$ cat src/rtl/prio_grant_decoder.sv
// prio_grant_decoder
//   Registered decode-and-grant stage on the receive side of the priority
//   encoder's shared request bus. It latches the encoded winner index and
//   drives a one-hot grant back to that requester. The grant is held until
//   the requester drops its request or a hold timeout expires. One idle
//   turnaround cycle always follows a grant, so grant-gated tri-state drivers
//   never overlap.
//
// Ports
//   clk            clock, all state updates on its rising edge
//   rst_n          asynchronous active-low reset
//   i_enc_idx      encoded winning requester index (IDXW bits)
//   i_enc_valid    i_enc_idx is meaningful; sampled only while idle
//   i_req          raw request lines (N bits), watched for release of the grant
//   o_grant        registered one-hot grant (N bits)
//   o_grant_valid  registered, equals |o_grant
//   o_busy         registered, high while granting and during the gap cycle
//   o_timeout_err  registered one-cycle pulse when a grant is force-released
module prio_grant_decoder #(
  parameter int unsigned N        = 4,
  parameter int unsigned IDXW     = 2,
  parameter int unsigned MAX_HOLD = 15
) (
  input  logic            clk,
  input  logic            rst_n,
  input  logic [IDXW-1:0] i_enc_idx,
  input  logic            i_enc_valid,
  input  logic [N-1:0]    i_req,
  output logic [N-1:0]    o_grant,
  output logic            o_grant_valid,
  output logic            o_busy,
  output logic            o_timeout_err
);

  typedef enum logic [1:0] {StIdle, StGrant, StGap} state_e;

  localparam logic [7:0] HoldLast = 8'(MAX_HOLD - 1);

  state_e          r_state;
  logic [IDXW-1:0] r_g;
  logic [7:0]      r_hold_cnt;
  logic [N-1:0]    r_grant;
  logic            r_grant_valid;
  logic            r_busy;
  logic            r_timeout_err;

  state_e          w_state_d;
  logic [IDXW-1:0] w_g_d;
  logic [7:0]      w_hold_cnt_d;
  logic [N-1:0]    w_grant_d;
  logic            w_timeout_err_d;
  logic            w_idx_ok;
  logic            w_req_g;

  // Indices past the last requester are silently dropped.
  assign w_idx_ok = (32'(i_enc_idx) < N);

  // While granting, r_grant is exactly the one-hot of g, so it selects req[g].
  assign w_req_g = |(i_req & r_grant);

  always_comb begin
    w_state_d       = r_state;
    w_g_d           = r_g;
    w_hold_cnt_d    = r_hold_cnt;
    w_timeout_err_d = 1'b0;
    unique case (r_state)
      StIdle: begin
        if (i_enc_valid && w_idx_ok) begin
          w_g_d        = i_enc_idx;
          w_hold_cnt_d = 8'd0;
          w_state_d    = StGrant;
        end
      end
      StGrant: begin
        // A release on the last allowed cycle wins over the timeout.
        if (!w_req_g) begin
          w_state_d = StGap;
        end else if (r_hold_cnt == HoldLast) begin
          w_state_d       = StGap;
          w_timeout_err_d = 1'b1;
        end else begin
          w_hold_cnt_d = r_hold_cnt + 8'd1;
        end
      end
      StGap: begin
        w_state_d = StIdle;
      end
      default: begin
        w_state_d = StIdle;
      end
    endcase
  end

  // Outputs are computed from the next state so they appear registered,
  // with no combinational path from inputs.
  always_comb begin
    w_grant_d = '0;
    for (int i = 0; i < N; i++) begin
      w_grant_d[i] = (w_state_d == StGrant) && (w_g_d == IDXW'(i));
    end
  end

  always_ff @(posedge clk or negedge rst_n) begin
    if (!rst_n) begin
      r_state       <= StIdle;
      r_g           <= '0;
      r_hold_cnt    <= 8'd0;
      r_grant       <= '0;
      r_grant_valid <= 1'b0;
      r_busy        <= 1'b0;
      r_timeout_err <= 1'b0;
    end else begin
      r_state       <= w_state_d;
      r_g           <= w_g_d;
      r_hold_cnt    <= w_hold_cnt_d;
      r_grant       <= w_grant_d;
      r_grant_valid <= (w_state_d == StGrant);
      r_busy        <= (w_state_d != StIdle);
      r_timeout_err <= w_timeout_err_d;
    end
  end

  assign o_grant       = r_grant;
  assign o_grant_valid = r_grant_valid;
  assign o_busy        = r_busy;
  assign o_timeout_err = r_timeout_err;

endmodule

$ cat config.mk
export PLATFORM = ihp-sg13g2
export DESIGN_NAME = prio_grant_decoder
export DESIGN_NICKNAME = d
export VERILOG_FILES = /design/src/rtl/prio_grant_decoder.sv
export SDC_FILE = /design/constraint.sdc
export NUM_CORES = 1
export LEC_CHECK = 0
export BUFFER_PORTS_ARGS = -buffer_cell sg13g2_buf_2
export CORE_AREA = 22 22 85 88
export DETAILED_ROUTE_END_ITERATION = 12
export DIE_AREA = 0 0 107 110
export GPL_TIMING_DRIVEN = 0
export PLACE_DENSITY = 0.67
export SYNTH_ARGS = -nofsm -noshare
export SYNTH_HDL_FRONTEND = slang
export SYNTH_SLANG_ARGS = --single-unit
$ cat constraint.sdc
create_clock -name clk -period 1.5 [get_ports clk]
set_clock_uncertainty 0.15 [all_clocks]
set_input_delay 0.075 -clock clk [delete_from_list [all_inputs] [get_ports clk]]
set_output_delay 0.075 -clock clk [all_outputs]
set_load 0.02 [all_outputs]
# == Yosys cells after proc, flatten, opt, wreduce, memory -nomap -nowiden ==
# Index checks and enable logic that the tools add are counted.
# word_totals
register_bits,19
# classes
add_sub_neg,1
n_reduce_logical,10
n_mux,13
n_eq_ne,9
n_bitwise,1
# ops
op,count
8-bit two-way mux,3
8-bit one-hot mux with 2 select lines,1
2-bit two-way mux,5
8-bit by 1-bit adder with 8-bit output (second input constant),1
8-bit by 4-bit == test with 1-bit output (second input constant),1
2-bit by 1-bit == test with 1-bit output (second input constant),3
2-bit inequality test (second input constant),3
4-bit bitwise AND,1
2-bit == test (second input constant),2
1-bit logical AND,4
2-bit logical NOT,2
2-bit one-hot mux with 2 select lines,1
4-bit AND reduction,1
2-bit nonzero test,2
4-bit OR reduction,1
1-bit two-way mux,3

# == Longest topological paths before layout ==
# Gate-level depths: netlist (run 1).
# depth
word_depth,6
mapped_depth,5
depth_no_buf,5

# == Worst setup path after synthesis (run 1) ==
# No wires, ideal clock.
# synth_path
path_kind,reg-to-reg
startpoint,"register, netlist name o_grant_valid"
endpoint,register r_grant[1] (netlist: o_grant[1])
slack_ns,0.400
path_stages_with_launch,5
arrival_time_ns,0.830
n_path_buf,0
path_cell_list,dfrbpq_1 nor2_2 nand2_2 mux2_2 and4_1
# synth_rtl
item,line,source
"end signal, assigned",116,r_grant <= w_grant_d;
"end, declared",42,logic [N-1:0] r_grant;

==> flow_metrics.env, run 1 <==
export IMPL_max_slew_margin_pct=87.1
export IMPL_cts_repair_resize_count=0
export IMPL_yosys_warnings=1
export IMPL_endpoint_kind="flip-flop"
export IMPL_insertedDiodeCount=0
export IMPL_wl_metal3_mm=1.19
export IMPL_p_switching_mw=0.514
export IMPL_postCtsHoldBufs=4
export IMPL_grt_pass1_wl_mm=5.50
export IMPL_fmax_ghz=0.722
export IMPL_rsz0062_at_grt="false"
export IMPL_overflow=0
export IMPL_drt_iter0_drc=62
export IMPL_cellPowerDensity_nw_per_um2=845
export IMPL_gp_congestion=0.453
export IMPL_clockPowerShare_pct=10.6
export IMPL_syn_avg_cell_area_um2=17.0
export IMPL_gr_usage_all_layers_pct=4.41
export IMPL_dieHeight_um=110
export IMPL_die_w_um=107
export IMPL_die_area_um2=11800
export IMPL_grt_max_degree=9
export IMPL_nFillCells=236
export IMPL_finalWorstSetupSlack_ps=115
export IMPL_drt_metal2_wl_mm=2.05
export IMPL_vias=843
export IMPL_dp_hpwl_mm=2.53
export IMPL_metal4WireLength_um=145
export IMPL_r2r_slack_ps=120
export IMPL_swShare_pct=30.5
export IMPL_yosysSeqAreaShare_pct=51.4
export IMPL_cts_buffer_depth=2
export IMPL_hold_viol_final=0
export IMPL_worstPathArrival_ps=1300
export IMPL_antenna_found_initial=0
export IMPL_cts_tree="built"
export IMPL_cts_setup_buffers=0
export IMPL_initial_core_util_pct=42.4
export IMPL_pwr_share_comb_pct=31.4
export IMPL_utilization_pct=49.3
export IMPL_status="completed"
export IMPL_synthTopCellsByCount="dfrbpq_1 (18), nand3_1 (9), nor2_1 (9)"
export IMPL_io_pins=16
export IMPL_tns_ps=0
export IMPL_placedCellCount=119
export IMPL_peakVddDrop_v=0.00270
export IMPL_synth_most_common_cell="dfrbpq_1"
export IMPL_setup_viol=0
export IMPL_area_growth_synth_to_final_pct=16.3
export IMPL_required_ps=1410
export IMPL_synth_ff_latch_count=18
export IMPL_synth_top_area_cell="dfrbpq_1"
export IMPL_synth_fp_nets=110
export IMPL_synth_ff_type="dfrbpq_1"
export IMPL_synth_cell_type_count=30
export IMPL_register_area_um2=882
export IMPL_p_int_mw=1.17
export IMPL_drive_gt1_share_pct=23.1
export IMPL_drt_wirelength_per_cell_um=26.1
export IMPL_h_tree_depth=2
export IMPL_clk_pin_slew_ps=60
export IMPL_insertion_delay_ps=190
export IMPL_dpl_worst_slack_ps=238
export IMPL_drt_total_wl_mm=3.39
export IMPL_period_share_pct=92.3
export IMPL_tap_cells=0
export IMPL_io_buffers=15
export IMPL_drc=0
export IMPL_ant_nets=0
export IMPL_worst_slew_pin_slew_ps=324
export IMPL_dr_pass1_iters=4
export IMPL_synth_area_leaders="dfrbpq_1 (51%), nand3_1 (4.8%), nand4_1 (4.4%), nor2_1 (3.8%), a22oi_1 (3.2%)"
export IMPL_instances_no_fill=130
export IMPL_total_power_mw=1.68
export IMPL_synth_top_area_share_pct=51.4
export IMPL_nets=139
export IMPL_path_class="flip-flop to flip-flop"
export IMPL_numCtsBuffers=5
export IMPL_grt_pass1_vias=828
export IMPL_netlist_area_um2=1710
export IMPL_p_seq_share_pct=58.0
export IMPL_syn_instance_count=101
export IMPL_clkSinkCount=18
export IMPL_multi_input_area_um2=777
export IMPL_avgViaCountPerCell=6.48
export IMPL_fin_crit_ps=1380
export IMPL_min_path_type="primary input to flip-flop"
export IMPL_p_leak_nw=137
export IMPL_maxCapViolations=0
export IMPL_cp_max_fo=8
export IMPL_drv_fanout=0
export IMPL_crit_path_start_kind="flip-flop"
export IMPL_core_um2=4040
export IMPL_root_buffer="buf_2"
export IMPL_fp_row_count=17
export IMPL_maxSlewViolCount=0
-- path summary, 6_finish.rpt --
kind / start / endpoint / cells after the start
max: o_grant_valid$_DFF_PN0_ / o_grant[2]$_DFF_PN0_ / 4
min: i_enc_valid / r_g[1]$_DFF_PN0_ / 3
max in group asynchronous: rst_n / o_busy$_DFF_PN0_ / 4
min reg2reg: r_hold_cnt[1]$_DFFE_PN0P_ / r_hold_cnt[1]$_DFFE_PN0P_ / 2
min in group asynchronous: rst_n / r_hold_cnt[7]$_DFFE_PN0P_ / 2
max reg2reg: o_grant_valid$_DFF_PN0_ / o_grant[2]$_DFF_PN0_ / 4
-- metrics by stage --
| stage | hold slack, ps | instance area, um^2 |
|---|---|---|
| after floorplan | 22.0 | 1710 |
| after global placement | 136 | 1850 |
| after detailed placement | 122 | 1870 |
| after CTS | 26.9 | 1990 |
| after global routing | 40.5 | 1990 |
| final | 53.2 | 1990 |
-- layer usage --
metal | track usage (%) | vias up | share of wire (%)
Metal2 | 12.9 | 374 | 61
Metal4 | 0 | 0 | 4.3
Metal5 | 0 | - | 0
Metal1 | - | 442 | -
Metal3 | 5.54 | 27 | 35
-- cell usage in the layout, fill, tap and decap left out, types with 5 or more instances in the layout --
master / count
nand2_1: 6
nand3_1: 9
buf_2: 21
dfrbpq_1: 18
o21ai_1: 5
inv_1: 8
nand4_1: 7
nor2_1: 9
a22oi_1: 5
-- kinds of logic (layout without fill, tap and decap cells) --
logic type      after synthesis  after routing  share of synthesized area [%]
compound gates               19             19                           11.9
buf+inv                       9             38                           3.28
flops                        18             18                           51.4
simple gates                 52             52                           30.0
mux                           3              3                           3.39
-- critical path: stages (launching register included) --
cell	delay, ps
dfrbpq_1	220
nor2_2	180
nand3_1	170
dlygate4sd3_1	430
a221oi_1	120
-- state kept, by name (all words and copies together), names as in the netlist --
register,flops
o_timeout_err,1
o_grant,4
r_hold_cnt,8
o_busy,1
r_g,2
o_grant_valid,1
r_state,1
-- power by group through the flow --
| stage | registers [mW] | clock network [mW] | logic [mW] |
|---|---|---|---|
| 2_1_floorplan | 0.995 | 0 | 0.338 |
| 3_3_place_gp | 0.980 | 0 | 0.500 |
| 3_5_place_dp | 0.991 | 0 | 0.513 |
| 4_1_cts | 0.977 | 0.184 | 0.531 |
| 5_1_grt | 0.992 | 0.208 | 0.587 |
| 6_report | 0.977 | 0.179 | 0.529 |
-- layout make-up --
cell class	instances	area share, %
sequential	18	44.2
clock inverter	2	0.546
inverter	7	2.00
timing repair buffer	22	11.2
multi-input combinational	74	38.9
buffer	2	0.819
clock buffer	5	2.27
Power figures use the tool's default switching activity.
==> inputs of run 2 (changes only) <==
- CORE_AREA: 22 22 85 88 -> 18 18 81 84
- DIE_AREA: 0 0 107 110 -> 0 0 99 102
==> flow_metrics.env, run 2 (synthesis results as in run 1) <==
export IMPL_drt_wirelength_per_cell_um=25.1
export IMPL_worstPathArrival_ps=1210
export IMPL_worst_slew_pin_slew_ps=330
export IMPL_area_growth_synth_to_final_pct=14.8
export IMPL_die_area_um2=10100
export IMPL_drt_iter0_drc=65
export IMPL_path_class="flip-flop to flip-flop"
export IMPL_fp_row_count=17
export IMPL_cp_max_fo=6
export IMPL_peakVddDrop_v=0.00484
export IMPL_clockPowerShare_pct=10.7
export IMPL_period_share_pct=85.7
export IMPL_instances_no_fill=129
export IMPL_r2r_end="o_grant[1]$_DFF_PN0_"
export IMPL_final_cell_mix="buf_2 (21), dfrbpq_1 (18), nor2_1 (9), nand3_1 (9), inv_1 (8)"
export IMPL_drc=0
export IMPL_p_int_mw=1.16
export IMPL_gp_congestion=0.454
export IMPL_numCtsBuffers=5
export IMPL_grt_pass1_vias=832
export IMPL_cellPowerDensity_nw_per_um2=851
export IMPL_min_path_type="primary input to flip-flop"
export IMPL_core_um2=4010
export IMPL_placedCellCount=120
export IMPL_path_cells="nor4_2, nand4_1, a21oi_2, inv_2, and4_1"
export IMPL_largest_reg_flops=8
export IMPL_required_ps=1430
export IMPL_cts_buffer_depth=2
export IMPL_tap_cells=0
export IMPL_maxCapViolations=0
export IMPL_rsz0062_at_grt="false"
export IMPL_antenna_found_initial=0
export IMPL_whs_endpoint="o_grant[2]$_DFF_PN0_"
export IMPL_status="completed"
export IMPL_r2r_slack_ps=210
export IMPL_regMostFlops="r_hold_cnt"
export IMPL_r2r_cells=5
export IMPL_endpoint_kind="flip-flop"
export IMPL_p_seq_share_pct=58.2
export IMPL_fin_crit_ps=1290
export IMPL_drt_total_wl_mm=3.24
export IMPL_ant_nets=0
export IMPL_overflow=0
export IMPL_tns_ps=0
export IMPL_vias=851
export IMPL_cts_tree="built"
export IMPL_pwr_share_comb_pct=31.2
export IMPL_h_tree_depth=2
export IMPL_dp_hpwl_mm=2.40
export IMPL_worstReg2RegStart="r_hold_cnt[5]$_DFFE_PN0P_"
export IMPL_drive_gt1_share_pct=23.3
export IMPL_p_leak_nw=137
export IMPL_io_pins=16
export IMPL_crit_path_start_kind="flip-flop"
export IMPL_layout_commonest_cell="buf_2"
export IMPL_root_buffer="buf_2"
export IMPL_maxSlewViolCount=0
export IMPL_cts_setup_buffers=0
export IMPL_grt_max_degree=9
export IMPL_utilization_pct=49.1
export IMPL_swShare_pct=30.5
export IMPL_slowest_stage="nand4_1"
export IMPL_nets=138
export IMPL_avgViaCountPerCell=6.60
export IMPL_max_stage_delay_ps=300
export IMPL_setup_viol=0
export IMPL_gr_usage_all_layers_pct=4.97
export IMPL_insertedDiodeCount=0
export IMPL_dieHeight_um=102
export IMPL_clkSinkCount=18
export IMPL_hp_start="i_enc_valid"
export IMPL_min_path_cells=3
export IMPL_drv_fanout=0
export IMPL_grt_pass1_wl_mm=5.36
export IMPL_dr_pass1_iters=4
export IMPL_max_slew_margin_pct=86.8
export IMPL_insertion_delay_ps=200
export IMPL_clk_pin_slew_ps=60
export IMPL_hold_viol_final=0
export IMPL_die_w_um=99
export IMPL_initial_core_util_pct=42.8
export IMPL_io_buffers=15
export IMPL_fmax_ghz=0.778
export IMPL_p_switching_mw=0.512
run 2: changes by cell type in the layout (fill, tap and decap cells not counted):
cell	change
buf_1	+1
dlygate4sd3_1	-2
run 2: final cells by class:
cell class	instances	area, um^2
Sequential cell	18	882
Multi-Input combinational cell	74	777
Buffer	2	16.3
Clock inverter	2	10.9
Timing Repair Buffer	21	198
Inverter	7	39.9
Fill cell	233	2040
Clock buffer	5	45.4
run 2: worst max path at each step:
stage / from / end / slack, ps / cells past startpoint
finish: r_hold_cnt[5]$_DFFE_PN0P_ / o_grant[1]$_DFF_PN0_ / 210 / 5
global route: o_grant_valid$_DFF_PN0_ / o_grant[1]$_DFF_PN0_ / 130 / 5
CTS: o_grant_valid$_DFF_PN0_ / o_grant[1]$_DFF_PN0_ / 210 / 5
detailed placement: o_grant_valid$_DFF_PN0_ / o_grant[1]$_DFF_PN0_ / 240 / 5
global placement: r_hold_cnt[5]$_DFFE_PN0P_ / o_grant[1]$_DFF_PN0_ / 280 / 5
floorplan: o_grant_valid$_DFF_PN0_ / o_grant[1]$_DFF_PN0_ / 400 / 4
run 2: critical path, delay by kind of cell, from the launching register on:
kind,cells,cell delay [ps]
and+or+nand+nor,3,560
DFF,1,240
AOI/OAI and AO/OA,1,160
buffers and inverters,1,60
run 2: what timing repair did:
action,in CTS,in global routing
hold buffers,2,0
resized for setup,0,0
hold endpoints to repair,4,0
run 2: metal layers:
layer	track usage (%)	wire length, um	vias up
Metal1	-	-	437
Metal2	13.6	1800	391
Metal3	6.99	1310	23
Metal4	0	130	0
Metal5	0	0	-
run 2: power groups by stage:
| stage | sequential, mW | clock [mW] | combinational [mW] |
|---|---|---|---|
| 2_1_floorplan | 0.995 | 0 | 0.338 |
| 3_3_place_gp | 0.980 | 0 | 0.496 |
| 3_5_place_dp | 0.986 | 0 | 0.511 |
| 4_1_cts | 0.973 | 0.184 | 0.519 |
| 5_1_grt | 0.992 | 0.205 | 0.580 |
| 6_report | 0.975 | 0.179 | 0.522 |
run 2: through the flow:
stage / cell area, um^2 / power [mW] / worst slack, ps / hold WS [ps]
floorplan: 1710 / 1.33 / 400 / 22.0
global placement: 1850 / 1.48 / 279 / 136
detailed placement: 1880 / 1.50 / 240 / 140
CTS: 1970 / 1.68 / 214 / 8.57
global route: 1970 / 1.78 / 133 / 3.61
finish: 1970 / 1.68 / 215 / 14.1
==> inputs of run 3 (changes only) <==
- CORE_AREA: 18 18 81 84 -> not set
- CORE_UTILIZATION: not set -> 32
- DIE_AREA: 0 0 99 102 -> not set
- PLACE_DENSITY: 0.67 -> 0.53
- clock period: 1.5 -> 1 ns (I/O delays scaled with it)
==> flow_metrics.env, run 3 (synthesis results as in run 1) <==
export IMPL_utilization_pct=45.3
export IMPL_p_int_mw=1.98
export IMPL_regMostFlops="r_hold_cnt"
export IMPL_avgViaCountPerCell=6.22
export IMPL_crit_top_cell="nand4_1"
export IMPL_grt_max_degree=9
export IMPL_io_pins=16
export IMPL_fin_crit_ps=1100
export IMPL_worstReg2RegStart="r_hold_cnt[0]$_DFFE_PN0P_"
export IMPL_path_class="flip-flop to flip-flop"
export IMPL_violations="negative hold slack, negative setup slack"
export IMPL_cts_buffer_depth=2
export IMPL_clockPowerShare_pct=13.5
export IMPL_max_slew_margin_pct=90.4
export IMPL_max_stage_delay_ps=200
export IMPL_worst_slew_pin_slew_ps=240
export IMPL_dr_pass1_iters=4
export IMPL_crit_path_start="r_hold_cnt[0]$_DFFE_PN0P_"
export IMPL_drt_wirelength_per_cell_um=25.1
export IMPL_fp_row_count=18
export IMPL_core_um2=4930
export IMPL_p_switching_mw=0.842
export IMPL_insertion_delay_ps=190
export IMPL_cp_max_fo=3
export IMPL_fmax_ghz=0.912
export IMPL_initial_core_util_pct=34.8
export IMPL_numCtsBuffers=5
export IMPL_root_buffer="buf_4"
export IMPL_postCtsHoldBufs=3
export IMPL_path_cells="nor4_2, nand4_1, buf_2, nand4_1, nand4_1"
export IMPL_pwr_share_comb_pct=34.8
export IMPL_holdWs_ps=-30.9
export IMPL_final_cell_mix="buf_2 (23), buf_1 (15), dfrbpq_2 (12)"
export IMPL_maxCapViolations=0
export IMPL_dieHeight_um=108
export IMPL_min_path_type="primary input to flip-flop"
export IMPL_drt_total_wl_mm=3.75
export IMPL_die_w_um=108
export IMPL_required_ps=910
export IMPL_endpoint_kind="flip-flop"
export IMPL_r2r_cells=5
export IMPL_total_power_mw=2.82
export IMPL_maxSlewViolCount=0
export IMPL_cts_tree="built"
export IMPL_die_area_um2=11700
export IMPL_hold_viol_final=1
export IMPL_vias=927
export IMPL_slowest_stage="dfrbpq_2"
export IMPL_ant_nets=0
export IMPL_insertedDiodeCount=0
export IMPL_r2r_end="r_hold_cnt[4]$_DFFE_PN0P_"
export IMPL_nets=157
export IMPL_drt_iter0_drc=41
export IMPL_grt_pass1_wl_mm=6.06
export IMPL_crit_path_start_kind="flip-flop"
export IMPL_area_growth_synth_to_final_pct=30.2
export IMPL_dpl_worst_slack_ps=-233
export IMPL_gp_congestion=0.460
export IMPL_drv_fanout=0
export IMPL_peakVddDrop_v=0.00910
export IMPL_layout_commonest_cell="buf_2"
export IMPL_clkSinkCount=18
export IMPL_drc=0
export IMPL_grt_pass1_vias=953
export IMPL_overflow=0
export IMPL_p_seq_share_pct=51.7
export IMPL_cellPowerDensity_nw_per_um2=1260
export IMPL_antenna_found_initial=0
export IMPL_clk_pin_slew_ps=50
export IMPL_cp_endpoint="r_hold_cnt[4]$_DFFE_PN0P_"
export IMPL_worstPathArrival_ps=1010
export IMPL_finalWorstSetupSlack_ps=-96.1
export IMPL_io_buffers=15
export IMPL_r2r_slack_ps=-100
export IMPL_h_tree_depth=2
export IMPL_period_share_pct=110
export IMPL_swShare_pct=29.8
export IMPL_tap_cells=0
export IMPL_setup_viol=14
export IMPL_largest_reg_flops=8
export IMPL_gr_usage_all_layers_pct=4.66
export IMPL_p_leak_nw=180
export IMPL_rsz0062_at_grt="true"
export IMPL_dp_hpwl_mm=2.51
export IMPL_drive_gt1_share_pct=38.3
export IMPL_status="complete, but fails checks"
[run 3: cell types whose count changed in the layout (fill, tap and decap cells not counted), moves of 2 or more]
cell | previous run | this run
dfrbpq_1 | 18 | 6
buf_2 | 21 | 23
buf_4 | 0 | 6
nor2_2 | 1 | 3
nor2_1 | 9 | 7
buf_1 | 5 | 15
dfrbpq_2 | 0 | 12
[run 3: power by group through the flow]
| stage | clock, mW | combinational [mW] | sequential, mW |
|---|---|---|---|
| 2_1_floorplan | 0 | 0.507 | 1.51 |
| 3_3_place_gp | 0 | 0.763 | 1.49 |
| 3_5_place_dp | 0 | 0.774 | 1.50 |
| 4_1_cts | 0.391 | 0.942 | 1.46 |
| 5_1_grt | 0.418 | 1.09 | 1.47 |
| 6_report | 0.381 | 0.984 | 1.46 |
[run 3: final cells by class]
class	instances	area (um^2)
inverters	7	39.9
repair buffers	41	374
clock inverters	2	10.9
clock buffers	6	79.8
plain buffers	1	23.6
multi-input cells	74	800
fillers	299	2700
flip-flops and latches	18	904
[run 3: worst min-delay path by stage]
stage | from | endpoint | slack, ps | cells after the start
floorplan | rst_n | o_busy$_DFF_PN0_ | -3 | 0
global placement | i_enc_idx[1] | o_grant[2]$_DFF_PN0_ | 120 | 3
detailed placement | rst_n | r_hold_cnt[6]$_DFFE_PN0P_ | 110 | 1
CTS | i_enc_valid | o_busy$_DFF_PN0_ | -40 | 3
global route | i_enc_valid | o_busy$_DFF_PN0_ | -30 | 3
finish | i_enc_valid | o_busy$_DFF_PN0_ | -30 | 3
[run 3: per-stage QoR]
| step | instance area (um^2) | cells | TNS, ps | hold slack (ps) |
|---|---|---|---|---|
| after global placement | 1880 | 116 | -1950 | 115 |
| after detailed placement | 1900 | 119 | -1990 | 111 |
| after global routing | 2230 | 149 | -1620 | -31.4 |
| final | 2230 | 149 | -908 | -30.9 |
| after floorplan | 1740 | 101 | -144 | -2.99 |
| after CTS | 2180 | 144 | -1050 | -41.4 |
[run 3: timing repair]
action                                  CTS  global route
endpoints found under the setup margin   16            15
setup buffers                            15             5
pin swaps                                18             8
resized for setup                        12             6
hold endpoints to repair                  7             1
[run 3: critical path, delay by kind of cell (launching register included)]
family | cells | cell delay, ps
DFF | 1 | 200
and+or+nand+nor | 4 | 460
buffers and inverters | 1 | 150
[run 3: layer usage]
layer / GRT usage (%) / vias to the layer above / wire [um]
Metal1: - / 480 / -
Metal3: 7.28 / 36 / 1590
Metal5: 0 / - / 0
Metal2: 12.0 / 411 / 2020
Metal4: 0 / 0 / 132
